Note: the PDK is modified. The flow below ran on ASAP7 with modified .lib files, in which the cells' delays, pin capacitances and power were randomly rescaled. The results are therefore not those of the original ASAP7. The other PDK files (.lef, .gds, wire RC) are unchanged.

<file path="config.mk">
export PLATFORM = asap7
export DESIGN_NAME = stage_vote_filter
export DESIGN_NICKNAME = d
export VERILOG_FILES = /design/src/rtl/stage_vote_filter.sv
export SDC_FILE = /design/constraint.sdc
export NUM_CORES = 1
export LEC_CHECK = 0
export BC_NLDM_LIB_FILES = /design/modified/asap7sc7p5t_AO_RVT_FF_nldm_211120.lib /design/modified/asap7sc7p5t_INVBUF_RVT_FF_nldm_220122.lib /design/modified/asap7sc7p5t_OA_RVT_FF_nldm_211120.lib /design/modified/asap7sc7p5t_SIMPLE_RVT_FF_nldm_211120.lib /design/modified/asap7sc7p5t_SEQ_RVT_FF_nldm_220123.lib
export BUFFER_PORTS_ARGS = -buffer_cell BUFx2_ASAP7_75t_R
export CORE_MARGIN = 1
export CORE_UTILIZATION = 40
export CORNER = BC
export CTS_BUF_LIST = BUFx8_ASAP7_75t_R
export DETAILED_ROUTE_END_ITERATION = 8
export SLEW_MARGIN = 15
export SYNTH_ARGS = -nofsm -noshare
export SYNTH_HDL_FRONTEND = slang
export SYNTH_SLANG_ARGS = --single-unit
</file>
<file path="constraint.sdc">
# times in ps, capacitances in fF
create_clock -name clk -period 870 [get_ports clk]
set_input_delay 174 -clock clk [delete_from_list [all_inputs] [get_ports clk]]
set_output_delay 174 -clock clk [all_outputs]
set_load 5 [all_outputs]
</file>
<file path="src/rtl/stage_vote_filter.sv">
// Confidence-gated majority-vote smoother for per-epoch ANN sleep-stage results.
// Accepted stages fill a sliding window; the most popular stage in it is emitted over valid/ready.
module stage_vote_filter #(
    parameter int                 WIN        = 5,
    parameter logic signed [15:0] MARGIN_MIN = 16'sd64
) (
    input  logic               clk,
    input  logic               rst,
    input  logic               in_valid,
    output logic               in_ready,
    input  logic signed [15:0] o0,
    input  logic signed [15:0] o1,
    input  logic signed [15:0] o2,
    input  logic signed [15:0] o3,
    input  logic        [1:0]  predicted_stage,
    output logic               out_valid,
    input  logic               out_ready,
    output logic        [1:0]  out_stage,
    output logic        [3:0]  out_count,
    output logic               out_lowconf,
    output logic        [15:0] epoch_cnt
);

    localparam int                 PTR_W   = (WIN > 1) ? $clog2(WIN) : 1;
    localparam logic [3:0]         WIN_L   = 4'(WIN);
    localparam logic [PTR_W-1:0]   PTR_MAX = PTR_W'(WIN - 1);
    localparam logic signed [16:0] MIN_EXT = {MARGIN_MIN[15], MARGIN_MIN};

    typedef enum logic [2:0] {
        IDLE   = 3'd0,
        MARGIN = 3'd1,
        UPDATE = 3'd2,
        VOTE   = 3'd3,
        OUT    = 3'd4
    } state_t;

    state_t             state_q, state_d;
    logic signed [15:0] score_q [4];
    logic signed [15:0] score_d [4];
    logic [1:0]         pred_q, pred_d;
    logic               lowconf_q, lowconf_d;
    logic [1:0]         buf_q [WIN];
    logic [1:0]         buf_d [WIN];
    logic [PTR_W-1:0]   wr_ptr_q, wr_ptr_d;
    logic [3:0]         fill_q, fill_d;
    logic [3:0]         hist_q [4];
    logic [3:0]         hist_d [4];
    logic [1:0]         out_stage_q, out_stage_d;
    logic [3:0]         out_count_q, out_count_d;
    logic               out_lowconf_q, out_lowconf_d;
    logic [15:0]        epoch_cnt_q, epoch_cnt_d;

    logic signed [15:0] second_s;
    logic signed [16:0] margin_s;
    logic [3:0]         max_cnt_s;
    logic [1:0]         winner_s;
    logic               found_s;

    assign in_ready    = (state_q == IDLE) && !rst;
    assign out_valid   = (state_q == OUT);
    assign out_stage   = out_stage_q;
    assign out_count   = out_count_q;
    assign out_lowconf = out_lowconf_q;
    assign epoch_cnt   = epoch_cnt_q;

    // Margin between the predicted class score and the best competing score, kept 17-bit signed.
    always_comb begin
        second_s = 16'sh8000;
        for (int i = 0; i < 4; i++) begin
            if ((2'(i) != pred_q) && (score_q[i] > second_s)) begin
                second_s = score_q[i];
            end else begin
                second_s = second_s;
            end
        end
        margin_s = {score_q[pred_q][15], score_q[pred_q]} - {second_s[15], second_s};
    end

    // Winner selection: highest count, ties keep the current stage else the lowest index.
    always_comb begin
        max_cnt_s = 4'd0;
        winner_s  = 2'd0;
        found_s   = 1'b0;
        for (int i = 0; i < 4; i++) begin
            if (hist_q[i] > max_cnt_s) begin
                max_cnt_s = hist_q[i];
            end else begin
                max_cnt_s = max_cnt_s;
            end
        end
        for (int i = 0; i < 4; i++) begin
            if (!found_s && (hist_q[i] == max_cnt_s)) begin
                winner_s = 2'(i);
                found_s  = 1'b1;
            end else begin
                found_s  = found_s;
            end
        end
        if (fill_q == 4'd0) begin
            winner_s = pred_q;
        end else if (hist_q[out_stage_q] == max_cnt_s) begin
            winner_s = out_stage_q;
        end else begin
            winner_s = winner_s;
        end
    end

    // Next-state and datapath updates for the five-state epoch sequencer.
    always_comb begin
        state_d       = state_q;
        score_d       = score_q;
        pred_d        = pred_q;
        lowconf_d     = lowconf_q;
        buf_d         = buf_q;
        wr_ptr_d      = wr_ptr_q;
        fill_d        = fill_q;
        hist_d        = hist_q;
        out_stage_d   = out_stage_q;
        out_count_d   = out_count_q;
        out_lowconf_d = out_lowconf_q;
        epoch_cnt_d   = epoch_cnt_q;
        case (state_q)
            IDLE: begin
                if (in_valid) begin
                    score_d[0] = o0;
                    score_d[1] = o1;
                    score_d[2] = o2;
                    score_d[3] = o3;
                    pred_d     = predicted_stage;
                    state_d    = MARGIN;
                end else begin
                    state_d    = IDLE;
                end
            end
            MARGIN: begin
                lowconf_d = (margin_s < MIN_EXT);
                state_d   = UPDATE;
            end
            UPDATE: begin
                if (!lowconf_q) begin
                    // Decrement-then-increment leaves hist unchanged when pred equals the evicted stage.
                    if (fill_q == WIN_L) begin
                        hist_d[buf_q[wr_ptr_q]] = hist_d[buf_q[wr_ptr_q]] - 4'd1;
                    end else begin
                        fill_d = fill_q + 4'd1;
                    end
                    hist_d[pred_q]  = hist_d[pred_q] + 4'd1;
                    buf_d[wr_ptr_q] = pred_q;
                    wr_ptr_d = (wr_ptr_q == PTR_MAX) ? {PTR_W{1'b0}} : wr_ptr_q + PTR_W'(1);
                end else begin
                    fill_d = fill_q;
                end
                state_d = VOTE;
            end
            VOTE: begin
                out_stage_d   = winner_s;
                out_count_d   = (fill_q == 4'd0) ? 4'd0 : hist_q[winner_s];
                out_lowconf_d = lowconf_q;
                state_d       = OUT;
            end
            OUT: begin
                if (out_ready) begin
                    if (epoch_cnt_q != 16'hFFFF) begin
                        epoch_cnt_d = epoch_cnt_q + 16'd1;
                    end else begin
                        epoch_cnt_d = epoch_cnt_q;
                    end
                    state_d = IDLE;
                end else begin
                    state_d = OUT;
                end
            end
            default: begin
                state_d = IDLE;
            end
        endcase
    end

    // State register with synchronous reset.
    always_ff @(posedge clk) begin
        if (rst) begin
            state_q       <= IDLE;
            score_q       <= '{default: 16'sd0};
            pred_q        <= 2'd0;
            lowconf_q     <= 1'b0;
            buf_q         <= '{default: 2'd0};
            wr_ptr_q      <= {PTR_W{1'b0}};
            fill_q        <= 4'd0;
            hist_q        <= '{default: 4'd0};
            out_stage_q   <= 2'd0;
            out_count_q   <= 4'd0;
            out_lowconf_q <= 1'b0;
            epoch_cnt_q   <= 16'd0;
        end else begin
            state_q       <= state_d;
            score_q       <= score_d;
            pred_q        <= pred_d;
            lowconf_q     <= lowconf_d;
            buf_q         <= buf_d;
            wr_ptr_q      <= wr_ptr_d;
            fill_q        <= fill_d;
            hist_q        <= hist_d;
            out_stage_q   <= out_stage_d;
            out_count_q   <= out_count_d;
            out_lowconf_q <= out_lowconf_d;
            epoch_cnt_q   <= epoch_cnt_d;
        end
    end

endmodule

</file>
<file path="asap7_excerpts/config.mk">
# Some lines of asap7/config.mk
# The design's config.mk overrides what is set with ?=.
export DONT_USE_CELLS          = *x1p*_ASAP7* *xp*_ASAP7*
export DONT_USE_CELLS          += SDF* ICG*
export IO_PLACER_H             ?= M4
export IO_PLACER_V             ?= M5
export MIN_ROUTING_LAYER       ?= M2
export MIN_CLK_ROUTING_LAYER   ?= M4
export MAX_ROUTING_LAYER       ?= M7
</file>
<file path="asap7_excerpts/tech.lef">
# Some lines of asap7/lef/asap7_tech_1x_201209.lef
LAYER M2
  TYPE ROUTING ;
  DIRECTION HORIZONTAL ;
  WIDTH 0.018 ;
  PITCH 0.045 0.036 ;
END M2
LAYER M3
  TYPE ROUTING ;
  DIRECTION VERTICAL ;
  PITCH 0.036 ;
  WIDTH 0.018 ;
END M3
LAYER M4
  TYPE ROUTING ;
  DIRECTION HORIZONTAL ;
  PITCH 0.048 ;
  WIDTH 0.024 ;
END M4
LAYER M5
  TYPE ROUTING ;
  DIRECTION VERTICAL ;
  PITCH 0.048 ;
  WIDTH 0.024 ;
END M5
LAYER M6
  TYPE ROUTING ;
  DIRECTION HORIZONTAL ;
  PITCH 0.064 ;
  WIDTH 0.032 ;
END M6
LAYER M7
  TYPE ROUTING ;
  DIRECTION VERTICAL ;
  PITCH 0.064 ;
  WIDTH 0.032 ;
  TYPE ROUTING ;
  DIRECTION VERTICAL ;
END M7
# Some lines of asap7/lef/asap7sc7p5t_28_R_1x_220121a.lef
SITE asap7sc7p5t
  CLASS CORE ;
  SIZE 0.054 BY 0.270 ;
END asap7sc7p5t
</file>
<file path="asap7_excerpts/setRC.tcl">
# Some lines of asap7/setRC.tcl
# Resistance in kohm and capacitance in fF, per um of wire. Final timing uses extracted values instead.
set_layer_rc -layer M2 -resistance 4.62311E-02 -capacitance 1.84542E-01
set_layer_rc -layer M3 -resistance 3.63251E-02 -capacitance 1.53955E-01
set_layer_rc -layer M4 -resistance 2.03083E-02 -capacitance 1.89434E-01
set_layer_rc -layer M5 -resistance 1.93005E-02 -capacitance 1.71593E-01
set_layer_rc -layer M6 -resistance 1.18619E-02 -capacitance 1.76146E-01
set_layer_rc -layer M7 -resistance 1.25311E-02 -capacitance 1.47030E-01
set_wire_rc -signal -resistance 3.23151E-02 -capacitance 1.73323E-01
set_wire_rc -clock -resistance 5.13971E-02 -capacitance 1.44549E-01
</file>
<file path="asap7_excerpts/modified/cells.lib">
/* modified .lib (not the original values) */
/* An excerpt, not the whole library; the values are the modified ones that the flow read. It holds,
   for a selection of cell families, the type with the most instances after synthesis. It also
   covers part of the worst setup path after layout. Some of that path's arcs have their delay
   table, with only the index points near the path's slews and loads. Where several tables fit an
   arc's edges, the slowest sets its delay; tables that set no delay on this path are left out.
   Further tables are examples, with their first few index points only. Units and nominal
   conditions, the same in each file, are given once. Everything else is left out. */
/* /design/modified/asap7sc7p5t_AO_RVT_FF_nldm_211120.lib (modified) */
library (asap7sc7p5t_AO_RVT_FF_nldm_211120) {
  delay_model : table_lookup;
  capacitive_load_unit (1,ff);
  leakage_power_unit : "1pW";
  time_unit : "1ps";
  voltage_unit : "1V";
  nom_voltage : 0.77;
  lu_table_template (delay_template_7x7_x1) {
    variable_1 : input_net_transition;
    variable_2 : total_output_net_capacitance;
  }
  power_lut_template (power_template_7x7_x1) {
    variable_1 : input_transition_time;
    variable_2 : total_output_net_capacitance;
  }
  cell (AO21x1_ASAP7_75t_R) {
    area : 0.08748;
    leakage_power () {
      value : 85.2957;
    }
    pin (Y) {
      direction : output;
      function : "(A1 * A2) + (B)";
      internal_power () {
        related_pin : "B";
        when : "(!A1 * !A2)";
        rise_power (power_template_7x7_x1) {
          index_1 ("5, 10, 20");
          index_2 ("0.72, 1.44");
          values ( \
            "0.140756, 0.147378", \
            "0.133998, 0.139447", \
            "0.13004, 0.13498" \
          );
        }
      }
    }
    pin (A1) {
      direction : input;
      capacitance : 0.595208;
    }
    pin (A2) {
      direction : input;
      capacitance : 0.608806;
    }
    pin (B) {
      direction : input;
      capacitance : 0.609084;
    }
  }
  cell (AO221x1_ASAP7_75t_R) {
    area : 0.1458;
    pin (Y) {
      direction : output;
      function : "(A1 * A2) + (B1 * B2) + (C)";
      timing () {
        related_pin : "A1";
        timing_sense : positive_unate;
        timing_type : combinational;
        when : "(A2 * B1 * !B2 * !C)";
        cell_fall (delay_template_7x7_x1) {
          index_1 ("5, 10");
          index_2 ("2.88, 5.76, 11.52");
          values ( \
            "33, 41.9303, 58.4702", \
            "34.1501, 43.0721, 59.6307" \
          );
        }
      }
    }
    pin (A1) {
      direction : input;
      capacitance : 0.503422;
    }
    pin (A2) {
      direction : input;
      capacitance : 0.470604;
    }
    pin (B1) {
      direction : input;
      capacitance : 0.547618;
    }
    pin (B2) {
      direction : input;
      capacitance : 0.516083;
    }
    pin (C) {
      direction : input;
      capacitance : 0.513036;
    }
  }
}
/* /design/modified/asap7sc7p5t_INVBUF_RVT_FF_nldm_220122.lib (modified) */
library (asap7sc7p5t_INVBUF_RVT_FF_nldm_211120) {
  lu_table_template (delay_template_7x7_x1) {
    variable_1 : input_net_transition;
    variable_2 : total_output_net_capacitance;
  }
  cell (BUFx2_ASAP7_75t_R) {
    area : 0.0729;
    leakage_power () {
      value : 64.3642;
    }
    pin (Y) {
      direction : output;
      function : "A";
    }
    pin (A) {
      direction : input;
      capacitance : 0.542419;
    }
  }
  cell (BUFx4f_ASAP7_75t_R) {
    area : 0.11664;
    pin (Y) {
      direction : output;
      function : "A";
      timing () {
        related_pin : "A";
        timing_sense : positive_unate;
        timing_type : combinational;
        cell_fall (delay_template_7x7_x1) {
          index_1 ("10, 20, 40");
          index_2 ("11.52, 23.04");
          values ( \
            "15.5537, 20.854", \
            "17.8577, 23.127", \
            "21.5233, 26.9037" \
          );
        }
      }
    }
    pin (A) {
      direction : input;
      capacitance : 1.02455;
    }
  }
  cell (INVx1_ASAP7_75t_R) {
    area : 0.04374;
    leakage_power () {
      value : 23.4837;
    }
    pin (Y) {
      direction : output;
      function : "!A";
      timing () {
        related_pin : "A";
        timing_sense : negative_unate;
        timing_type : combinational;
        cell_rise (delay_template_7x7_x1) {
          index_1 ("5, 10");
          index_2 ("0.72, 1.44, 2.88");
          values ( \
            "5.14806, 7.10554, 10.9386", \
            "6.61307, 8.77241, 12.5882" \
          );
        }
      }
    }
    pin (A) {
      direction : input;
      capacitance : 0.622182;
    }
  }
}
/* /design/modified/asap7sc7p5t_OA_RVT_FF_nldm_211120.lib (modified) */
library (asap7sc7p5t_OA_RVT_FF_nldm_211120) {
  lu_table_template (delay_template_7x7_x1) {
    variable_1 : input_net_transition;
    variable_2 : total_output_net_capacitance;
  }
  power_lut_template (power_template_7x7_x1) {
    variable_1 : input_transition_time;
    variable_2 : total_output_net_capacitance;
  }
  cell (OA211x2_ASAP7_75t_R) {
    area : 0.11664;
    leakage_power () {
      value : 92.2908;
    }
    pin (Y) {
      direction : output;
      function : "(A1 * B * C) + (A2 * B * C)";
      internal_power () {
        related_pin : "C";
        when : "(!A1 * A2 * B)";
        rise_power (power_template_7x7_x1) {
          index_1 ("5, 10, 20");
          index_2 ("1.44, 2.88, 5.76");
          values ( \
            "0.287826, 0.295351, 0.306932", \
            "0.285157, 0.292427, 0.304108", \
            "0.281844, 0.287986, 0.291568" \
          );
        }
      }
    }
    pin (A1) {
      direction : input;
      capacitance : 0.465403;
    }
    pin (A2) {
      direction : input;
      capacitance : 0.49056;
    }
    pin (B) {
      direction : input;
      capacitance : 0.375835;
    }
    pin (C) {
      direction : input;
      capacitance : 0.384644;
    }
  }
  cell (OA21x2_ASAP7_75t_R) {
    area : 0.10206;
    pin (Y) {
      direction : output;
      function : "(A1 * B) + (A2 * B)";
      timing () {
        related_pin : "A1";
        timing_sense : positive_unate;
        timing_type : combinational;
        cell_fall (delay_template_7x7_x1) {
          index_1 ("20, 40");
          index_2 ("1.44, 2.88, 5.76");
          values ( \
            "14.5834, 16.3638, 19.3089", \
            "17.0862, 18.9245, 21.9625" \
          );
        }
      }
    }
    pin (A1) {
      direction : input;
      capacitance : 0.531787;
    }
    pin (A2) {
      direction : input;
      capacitance : 0.557701;
    }
    pin (B) {
      direction : input;
      capacitance : 0.547236;
    }
  }
}
/* /design/modified/asap7sc7p5t_SIMPLE_RVT_FF_nldm_211120.lib (modified) */
library (asap7sc7p5t_SIMPLE_RVT_FF_nldm_250407) {
  lu_table_template (delay_template_7x7) {
    variable_1 : input_net_transition;
    variable_2 : total_output_net_capacitance;
  }
  cell (AND2x2_ASAP7_75t_R) {
    area : 0.08748;
    cell_leakage_power : 93.2173;
    leakage_power () {
      value : 93.2173;
    }
    pin (Y) {
      direction : output;
      function : "(A * B)";
    }
    pin (A) {
      direction : input;
      capacitance : 0.463732;
    }
    pin (B) {
      direction : input;
      capacitance : 0.473149;
    }
  }
  cell (AND5x1_ASAP7_75t_R) {
    area : 0.11664;
    pin (Y) {
      direction : output;
      function : "(A * B * C * D * E)";
      timing () {
        related_pin : "E";
        timing_sense : positive_unate;
        timing_type : combinational;
        cell_rise (delay_template_7x7) {
          index_1 ("5, 10");
          index_2 ("5.76, 11.52");
          values ( \
            "34.1737, 46.745", \
            "34.6788, 47.249" \
          );
        }
      }
    }
    pin (A) {
      direction : input;
      capacitance : 0.46394;
    }
    pin (B) {
      direction : input;
      capacitance : 0.427252;
    }
    pin (C) {
      direction : input;
      capacitance : 0.426093;
    }
    pin (D) {
      direction : input;
      capacitance : 0.425829;
    }
    pin (E) {
      direction : input;
      capacitance : 0.459532;
    }
  }
  cell (MAJx2_ASAP7_75t_R) {
    area : 0.13122;
    cell_leakage_power : 153.564;
    leakage_power () {
      value : 153.564;
    }
    pin (Y) {
      direction : output;
      function : "(A * B) + (A * C) + (B * C)";
      timing () {
        related_pin : "A";
        timing_sense : positive_unate;
        timing_type : combinational;
        when : "(!B * C)";
        cell_rise (delay_template_7x7) {
          index_1 ("10, 20");
          index_2 ("1.44, 2.88");
          values ( \
            "17.8372, 20.3722", \
            "20.6586, 23.1861" \
          );
        }
      }
    }
    pin (A) {
      direction : input;
      capacitance : 0.574277;
    }
    pin (B) {
      direction : input;
      capacitance : 1.08811;
    }
    pin (C) {
      direction : input;
      capacitance : 0.937042;
    }
  }
  cell (NAND2x1_ASAP7_75t_R) {
    area : 0.08748;
    cell_leakage_power : 82.5158;
    leakage_power () {
      value : 82.5158;
    }
    pin (Y) {
      direction : output;
      function : "(!A) + (!B)";
      timing () {
        related_pin : "A";
        timing_sense : negative_unate;
        timing_type : combinational;
        cell_rise (delay_template_7x7) {
          index_1 ("10, 20");
          index_2 ("1.44, 2.88");
          values ( \
            "9.01248, 12.1082", \
            "11.6058, 14.8236" \
          );
        }
      }
    }
    pin (A) {
      direction : input;
      capacitance : 0.873974;
    }
    pin (B) {
      direction : input;
      capacitance : 0.875246;
    }
  }
  cell (NOR2x1_ASAP7_75t_R) {
    area : 0.08748;
    cell_leakage_power : 30.2761;
    leakage_power () {
      value : 30.2761;
    }
    pin (Y) {
      direction : output;
      function : "(!A * !B)";
      timing () {
        related_pin : "A";
        timing_sense : negative_unate;
        timing_type : combinational;
        cell_rise (delay_template_7x7) {
          index_1 ("5, 10, 20");
          index_2 ("0.72, 1.44");
          values ( \
            "6.0407, 7.72253", \
            "7.12574, 8.86125", \
            "8.52362, 10.5928" \
          );
        }
      }
    }
    pin (A) {
      direction : input;
      capacitance : 1.03497;
    }
    pin (B) {
      direction : input;
      capacitance : 1.04898;
    }
  }
  cell (OR3x1_ASAP7_75t_R) {
    area : 0.08748;
    cell_leakage_power : 95.3768;
    leakage_power () {
      value : 95.3768;
    }
    pin (Y) {
      direction : output;
      function : "(A) + (B) + (C)";
    }
    pin (A) {
      direction : input;
      capacitance : 0.53603;
    }
    pin (B) {
      direction : input;
      capacitance : 0.502813;
    }
    pin (C) {
      direction : input;
      capacitance : 0.52994;
    }
  }
  cell (OR3x2_ASAP7_75t_R) {
    area : 0.10206;
    pin (Y) {
      direction : output;
      function : "(A) + (B) + (C)";
      timing () {
        related_pin : "C";
        timing_sense : positive_unate;
        timing_type : combinational;
        cell_fall (delay_template_7x7) {
          index_1 ("5, 10");
          index_2 ("1.44, 2.88, 5.76");
          values ( \
            "21.9854, 24.6168, 28.8609", \
            "22.7913, 25.418, 29.661" \
          );
        }
      }
    }
    pin (A) {
      direction : input;
      capacitance : 0.536748;
    }
    pin (B) {
      direction : input;
      capacitance : 0.50277;
    }
    pin (C) {
      direction : input;
      capacitance : 0.527595;
    }
  }
  cell (XNOR2x2_ASAP7_75t_R) {
    area : 0.16038;
    cell_leakage_power : 112.686;
    leakage_power () {
      value : 112.686;
    }
    pin (Y) {
      direction : output;
      function : "(A * B) + (!A * !B)";
      timing () {
        related_pin : "B";
        timing_sense : negative_unate;
        timing_type : combinational;
        when : "!A";
        cell_fall (delay_template_7x7) {
          index_1 ("20, 40");
          index_2 ("1.44, 2.88, 5.76");
          values ( \
            "27.3937, 29.9587, 34.1761", \
            "30.0102, 32.5516, 36.7328" \
          );
        }
      }
    }
    pin (A) {
      direction : input;
      capacitance : 0.963194;
    }
    pin (B) {
      direction : input;
      capacitance : 0.902763;
    }
  }
}
/* /design/modified/asap7sc7p5t_SEQ_RVT_FF_nldm_220123.lib (modified) */
library (asap7sc7p5t_SEQ_RVT_FF_nldm_220123) {
  lu_table_template (delay_template_7x7) {
    variable_1 : input_net_transition;
    variable_2 : total_output_net_capacitance;
  }
  power_lut_template (passive_power_template_7x1) {
    variable_1 : input_transition_time;
  }
  cell (DFFHQNx1_ASAP7_75t_R) {
    area : 0.2916;
    leakage_power () {
      value : 141.656;
    }
    pin (QN) {
      direction : output;
      function : "IQN";
      timing () {
        related_pin : "CLK";
        timing_sense : non_unate;
        timing_type : rising_edge;
        cell_fall (delay_template_7x7) {
          index_1 ("5, 10");
          index_2 ("1.44, 2.88, 5.76");
          values ( \
            "46.5257, 54.0352, 65.5532", \
            "48.5122, 56.0235, 67.5402" \
          );
        }
      }
    }
    pin (CLK) {
      direction : input;
      capacitance : 0.485469;
      internal_power () {
        when : "(!D * !QN)";
        fall_power (passive_power_template_7x1) {
          index_1 ("5, 10");
          values ( \
            "0.817531, 0.810932" \
          );
        }
      }
    }
    pin (D) {
      direction : input;
      capacitance : 0.577855;
    }
    ff (IQN,IQNN) {
      clocked_on : "CLK";
      next_state : "!D";
    }
  }
}
</file>
(results with the modified .lib)
# After elaboration in Yosys (flattened, before gate mapping)
# Cells that the tools add are included.
word_totals:
  word_cells: 140
  reg_bits: 126
  inputBits: 70
  out_inout_bits: 25
classes:
  n_reduce_logical: 22
  muxes: 51
  n_lt_le_gt_ge: 17
  add_sub_neg: 6
  eq_ne: 15
  n_bitwise: 7
op_table:
  columns: ["operator", "n"]
  rows:
  - ["16-bit 2-to-1 mux", 9]
  - ["4-bit 2-to-1 mux", 15]
  - ["16-bit > comparator", 3]
  - ["16-bit binary-select mux with 2-bit select", 1]
  - ["4-bit binary-select mux with 2-bit select", 4]
  - ["16-bit bitwise mux", 2]
  - ["4-bit equality test", 5]
  - ["17-bit by 8-bit less-than comparator with 1-bit output (second input constant)", 1]
  - ["16-bit by 16-bit subtractor with 17-bit output", 1]
  - ["16-bit by 1-bit adder with 16-bit output (second input constant)", 1]
  - ["4-bit demux with 2-bit select", 2]
  - ["16-bit > comparator (second input constant)", 1]
  - ["16-bit inequality test (second input constant)", 1]
  - ["3-bit case mux with 5 select lines", 1]
  - ["2-bit 2-to-1 mux", 7]
  - ["3-bit >= comparator (second input constant)", 4]
  - ["4-bit > comparator", 3]
  - ["2-bit NOT with 3-bit output", 4]
  - ["1-bit logical AND", 11]
  - ["10-bit bitwise mux", 1]
  - ["4-bit by 1-bit adder with 4-bit output (second input constant)", 2]
  - ["2-bit binary-select mux with 3-bit select", 1]
  - ["2-bit demux with 3-bit select", 1]
  - ["3-bit by 2-bit equality test with 1-bit output (second input constant)", 2]
  - ["21 further kinds", 35]

# Logic depth before layout (Yosys ltp)
depth:
  depth_word: 26
  depth_mapped: 39
  depth_no_buf: 31

# Least setup slack after synthesis
# Ideal clock, no wire load.
synth_path:
  path_kind: "register -> register"
  from: "reg score_q[54] (netlist bit)"
  to: "reg lowconf_q"
  synth_period_minus_slack_ps: 787.8
  path_buffers: 4
  setup_ps: 19.9
  setup_slack_ps: 82.2
  t_arrival_ps: 767.9
  path_stages_with_launch: 36
  cell_sequence: "DFFHQNx1 AOI21x1 XNOR2x2 OR4x1 OR4x1 OA22x2 OR3x2 AO21x1 BUFx6f AO21x1 BUFx3 AO22x1 OR4x1 OR4x1 AND3x2 BUFx6f AO21x2 AO21x1 AO211x2 OR5x1 OA222x2 OA211x2 BUFx6f OR3x1 AO21x2 OA211x2 OR2x2 OR5x1 NAND2x1 MAJx2 FAx1 OR4x1 AOI211x1 AND5x1 AND5x1 AO31x2"
synth_via:
  elab_chain_len: 14
  elab_cells_between_ends: 17
synth_rtl:
  columns: ["item", "line_no", "source"]
  rows:
  - ["from (decl)", "38", "logic signed [15:0] score_q [4];"]
  - ["from (signal assigned)", "196", "score_q <= score_d;"]
  - ["16-bit > comparator", "70", "if ((2'(i) != pred_q) && (score_q[i] > second_s)) begin"]
  - ["1-bit logical AND", "70", null]
  - ["16-bit 2-to-1 mux", "70", null]
  - ["16-bit > comparator", "70", null]
  - ["1-bit logical AND", "70", null]
  - ["16-bit 2-to-1 mux", "70", null]
  - ["16-bit > comparator", "70", null]
  - ["1-bit logical AND", "70", null]
  - ["16-bit 2-to-1 mux", "70", null]
  - ["16-bit > comparator", "70", null]
  - ["1-bit logical AND", "70", null]
  - ["16-bit 2-to-1 mux", "70", null]
  - ["16-bit by 16-bit subtractor with 17-bit output *", "76", "margin_s = {score_q[pred_q][15], score_q[pred_q]} - {second_s[15], second_s};"]
  - ["17-bit by 8-bit less-than comparator with 1-bit output *", "136", "lowconf_d = (margin_s < MIN_EXT);"]
  - ["to (signal assigned)", "198", "lowconf_q <= lowconf_d;"]
  - ["to (decl)", "41", "logic lowconf_q, lowconf_d;"]
# Mark *: on every way between the ends. The rest lies on a longest branch, timed or not. The select of a mux whose other input is x is not followed.
# A chain may end at the register's enable or synchronous reset.

# Final worst setup path
layout_path:
  from: "reg pred_q[0]"
  to: "reg lowconf_q"
layout_via:
  elab_chain_len: 14
  elab_cells_between_ends: 21
layout_rtl:
  columns: ["item", "line_no", "source"]
  rows:
  - ["from (decl)", "40", "logic [1:0] pred_q, pred_d;"]
  - ["from (signal assigned)", "197", "pred_q <= pred_d;"]
  - ["2-bit nonzero test", "70", null]
  - ["1-bit logical AND", "70", null]
  - ["16-bit 2-to-1 mux", "70", null]
  - ["16-bit > comparator", "70", null]
  - ["1-bit logical AND", "70", null]
  - ["16-bit 2-to-1 mux", "70", null]
  - ["16-bit > comparator", "70", null]
  - ["1-bit logical AND", "70", null]
  - ["16-bit 2-to-1 mux", "70", null]
  - ["16-bit > comparator", "70", null]
  - ["1-bit logical AND", "70", null]
  - ["16-bit 2-to-1 mux", "70", null]
  - ["16-bit by 16-bit subtractor with 17-bit output *", "76", null]
  - ["17-bit by 8-bit less-than comparator with 1-bit output *", "136", null]
# Marked as above.

# The excerpt's cells in the synthesized netlist
synth_cells_by_type:
  columns: ["lib_cell", "n", "area_um2"]
  rows:
  - ["OA211x2", 173, 20.179]
  - ["BUFx2", 171, 12.466]
  - ["AO21x1", 165, 14.434]
  - ["NAND2x1", 140, 12.247]
  - ["INVx1", 131, 5.730]
  - ["DFFHQNx1", 126, 36.742]
  - ["NOR2x1", 72, 6.299]
  - ["AND2x2", 70, 6.124]
  - ["XNOR2x2", 49, 7.859]
  - ["OR3x1", 43, 3.762]
  - ["OA21x2", 40, 4.082]
  - ["MAJx2", 30, 3.937]
  - ["AO221x1", 9, 1.312]
  - ["AND5x1", 4, 0.467]
  - ["OR3x2", 1, 0.102]
  - ["types not in the excerpt (32)", 317, 39.745]
  - ["all cells", 1541, 175.485]

# Slew, load and delay along the final worst setup path
# Extracted parasitics: loads include the wires, and delays are computed at the effective capacitance, not at the whole load.
layout_launch:
  path_kind: "register -> register"
  launch_clk_at_ps: 39.1
layout_path_arcs:
  columns: ["lib_cell", "arc", "edges", "input_wire_delay_ps", "input_transition_ps", "fanout", "output_load_fF", "cell_delay_ps", "out_arrival_ps"]
  rows:
  - ["DFFHQNx1", "CLK to QN", "rise to fall", 0.0, 9.1, 2, 1.83, 50.1, 89.2]
  - ["BUFx4f", "A to Y", "fall to fall", 0.1, 25.6, 18, 15.86, 19.2, 108.5]
  - ["AOI21x1", "A2 to Y", "fall to rise", 2.8, 21.4, 3, 2.56, 19.4, 130.8]
  - ["XNOR2x2", "B to Y", "rise to fall", 0.2, 30.8, 1, 0.59, 27.3, 158.2]
  - ["OR4x1", "A to Y", "fall to fall", 0.0, 7.1, 1, 0.67, 19.7, 178.0]
  - ["OR4x1", "A to Y", "fall to fall", 0.1, 8.5, 3, 2.38, 25.4, 203.5]
  - ["OA22x2", "A1 to Y", "fall to fall", 0.2, 17.0, 2, 2.08, 15.3, 219.1]
  - ["OR3x2", "C to Y", "fall to fall", 0.2, 7.6, 5, 4.22, 26.8, 246.1]
  - ["AO21x1", "A1 to Y", "fall to fall", 0.2, 16.3, 1, 0.68, 21.1, 267.5]
  - ["BUFx3", "A to Y", "fall to fall", 0.0, 8.5, 20, 17.33, 19.6, 287.0]
  - ["AO21x1", "A2 to Y", "fall to fall", 1.0, 26.3, 1, 0.75, 22.6, 310.7]
  - ["BUFx3", "A to Y", "fall to fall", 0.0, 9.2, 8, 8.19, 14.5, 325.2]
  - ["(+13 left out)", null, null, null, null, null, null, null, null]
  - ["OA21x2", "A1 to Y", "fall to fall", 3.2, 20.8, 2, 1.63, 14.9, 626.7]
  - ["AO221x1", "A1 to Y", "fall to fall", 0.1, 6.3, 3, 3.03, 33.6, 660.5]
  - ["OA211x2", "C to Y", "fall to fall", 0.4, 24.8, 3, 2.46, 25.6, 686.5]
  - ["OR5x1", "C to Y", "fall to fall", 0.2, 10.1, 1, 0.96, 28.5, 715.3]
  - ["NAND2x1", "A to Y", "fall to rise", 0.1, 11.2, 2, 2.21, 10.9, 726.3]
  - ["MAJx2", "A to Y", "rise to rise", 0.2, 14.8, 1, 1.53, 19.3, 745.8]
  - ["FAx1", "CI to SN", "rise to fall", 0.2, 9.3, 1, 0.64, 25.9, 771.9]
  - ["OR4x1", "C to Y", "fall to fall", 0.1, 20.2, 1, 1.07, 26.2, 798.1]
  - ["AOI211x1", "C to Y", "fall to rise", 0.0, 11.3, 1, 0.48, 11.2, 809.4]
  - ["AND5x1", "C to Y", "rise to rise", 0.0, 17.4, 1, 0.51, 23.3, 832.7]
  - ["AND5x1", "E to Y", "rise to rise", 0.0, 8.7, 1, 1.15, 24.5, 857.2]
  - ["AO31x2", "A3 to Y", "rise to rise", 0.1, 11.4, 1, 0.69, 18.7, 876.0]
layout_path_end:
  t_arrival_ps: 876.1
  required_ps: 894.8
  setup_slack_ps: 18.8

(results with the modified .lib)
==> reports/results.ini <==
[status]
run_status = finished, final reports clean

[setup_path]
crit_arrival_ps = 876
cp_common_cell = OR4x1
crit_family = simple AND/OR/NAND/NOR gates
path_class = flip-flop to flip-flop
cp_data_required_time_ps = 895
crit_buf_inv = 5
rr_startpoint = pred_q[0]
cp_max_fo = 20
end_kind = flip-flop
start_kind = flip-flop
slowest_delay_ps = 50
cp_slowest_cell = DFFHQNx1
r2r_setup_slack_ps = 19
r2r_cells = 36
r2r-end = lowconf_q

[detailed_routing]
wl_per_cell_um = 2.577
drt_iter0_drc = 377
postRouteAntennaNets = 0
wl_um = 4293
via_count = 13660
wl_m4_um = 405
wirelength_m2_um = 1844
drc = 0
vias_per_cell = 8.197
first_pass_iters = 4
routed-wl-m3_um = 1964

[timing]
hold_slack_ps = 50.57
finalMaxSlewViolations = 0
final.setup.tns_ps = 0
finalCriticalPeriod_ps = 851.2
relSlewSlack = 0.2912
hold_viol = 0
final-setup-viol-count = 0
fin_worst_skew_ps = 4.620
fmax_ghz = 1.175
period_share = 0.9784
grt_setup_unrepaired = no
worstMarginPinSlew_ps = 226.8

[floorplanning]
die_h_um = 22.95
die_w_um = 22.95
num_rows = 77
dieArea_um2 = 526.5
pin_count = 95
start_util = 0.4039
core-area_um2 = 434.5

[layout]
drive_above_1_share = 0.4061
area_growth_pct = 2.775
fin_nets = 1570
diodes = 0

[pwr]
ir_drop_v = 0.002532
powerDensity_nw_per_um2 = 8107
p_leak_nw = 115.2

[grt]
grt_max_degree = 112
grt-ovfl-total = 0
grt_pass1_wl_um = 6456
grt_pass1_vias = 11790
track_usage = 0.09599

[cts]
cts_buffers = 17
h-tree-depth = 4
cts_sinks = 126
path_clk_slew_ps = 10
cts_tree = done
cts_root_buf = BUFx8
clk_path_buf_depth = 2
worstSkewPairLatency_ps = 40
cts_hold_buf = 0

[place]
place_congestion = 0.6307
dp_hpwl_um = 3260
port_buffers = 94

[synthesis]
synth.most_common_cell = OA211x2
synthTopCellsByArea = DFFHQNx1, OA211x2, AO21x1
synth_top_area_frac = 0.2094
synthAdderAreaFrac = 0.02360
synth_cell_types = 47
synthFlopType = DFFHQNx1
syn_area_um2 = 175.5
ys_warn_count = 1
async_reset_ff_frac = 0
synth_area_per_cell_um2 = 0.1139
synth_comb_area_leader = compound AO/OA/AOI/OAI gates
synth_top_area_cell = DFFHQNx1
synth_compound_area_frac = 0.3360
syn_nets = 1612
synth-seq-area-share = 0.2094
synth-xor-area-share = 0.05957
ys_ff_latch = 126
synthSimpleGateAreaFrac = 0.2605
synth_commonest_cells = OA211x2, BUFx2, AO21x1, NAND2x1, INVx1
synth_cells = 1541

[hold_path]
hold_path_class = flip-flop to flip-flop
min_to = out_count[0]
hold_start = out_count[0]
min_path_cells = 2

[run]
drv_cap = 0

-- how the worst max path moves through the flow --
stage	from	end	slack, ps	cells past startpoint
floorplan	score_q[54]	lowconf_q	82	35
global placement	pred_q[1]	lowconf_q	10	32
detailed placement	pred_q[1]	lowconf_q	1	32
CTS	pred_q[1]	lowconf_q	3	32
global route	pred_q[0]	lowconf_q	0.6	36
finish	pred_q[0]	lowconf_q	19	36
-- final cells by class --
type	instances	area (um^2)
sequential	126	36.76
multi-input combinational	1102	119.5
clock inverter	13	1.283
timing repair buffer	121	9.302
fill	2262	254.1
tap	154	4.491
clock buffer	19	3.324
inverter	131	5.745
-- metal layers --
metal | vias to the layer above | part of all wire | global-route usage
M7 | - | 0 | 0
M6 | 0 | 0 | 0
M5 | 0 | 0.018 | 0.02284
M4 | 76 | 0.094 | 0.02998
M3 | 739 | 0.46 | 0.1764
M2 | 7547 | 0.43 | 0.2408
M1 | 5294 | - | -
-- cells by family (layout without fill, tap and decap cells) --
family          after synthesis  count (layout)
buf+inv                     314             284
compound gates              513             514
simple gates                492             492
xor+xnor                     65              65
fa+ha+maj                    31              31
flops                       126             126
-- report_power, final --
group	switching, W	internal (W)
Combinational	0.000450	0.000539
Clock	0.0000920	0.0000716
Sequential	0.0000302	0.000280
-- layout by cell type (no fill, tap or decap), types with 21 or more instances in the layout --
cell	netlist	routed
OA211x2	173	174
AO21x1	165	164
NAND2x1	140	140
INVx1	131	130
DFFHQNx1	126	125
BUFx2	171	94
NOR2x1	72	72
AND2x2	70	69
XNOR2x2	49	49
AND3x1	47	47
OR3x1	43	43
OR2x2	42	42
OA21x2	40	40
MAJx2	30	30
BUFx3	8	25
AOI211x1	24	24
OR4x1	24	24
AOI21x1	21	21
-- worst reg2reg max path, delay by kind of cell, from the launching register on --
family,cells,stage delay [ps]
DFF,1,50
buffers and inverters,5,88
and+or+nand+nor,14,299
adders and majority gates,3,68
xor gates and xnor gates,1,27
AOI/OAI and AO/OA,13,304
-- metrics by stage --
| stage | instance area, um^2 | util | worst slack [ps] | std cells | power, W |
|---|---|---|---|---|---|
| final | 180.4 | 0.4151 | 18.76 | 1666 | 0.001462 |
| after global routing | 180.4 | 0.4151 | 0.6175 | 1666 | 0.001511 |
| after CTS | 179.4 | 0.4129 | 3.305 | 1657 | 0.001455 |
| after detailed placement | 174.8 | 0.4023 | 1.430 | 1625 | 0.001293 |
| after global placement | 174.8 | 0.4023 | 10.13 | 1625 | 0.001288 |
| after floorplan | 175.5 | - | 82.20 | 1541 | 0.001223 |
-- what timing repair did --
action / in CTS / in global routing
setup buffers: 0 / 8
resized for setup: 0 / 3
setup endpoints to repair: 0 / 1
-- flip-flops by register name (all words and copies together) (netlist names), 2 cells and up --
signal,flops
buf_q,10
epoch_cnt,16
fill_q,4
hist_q,16
out_count,4
out_stage,2
pred_q,2
score_q,64
state_q,3
wr_ptr_q,3
Note: power is estimated with default switching activity, not from simulation.
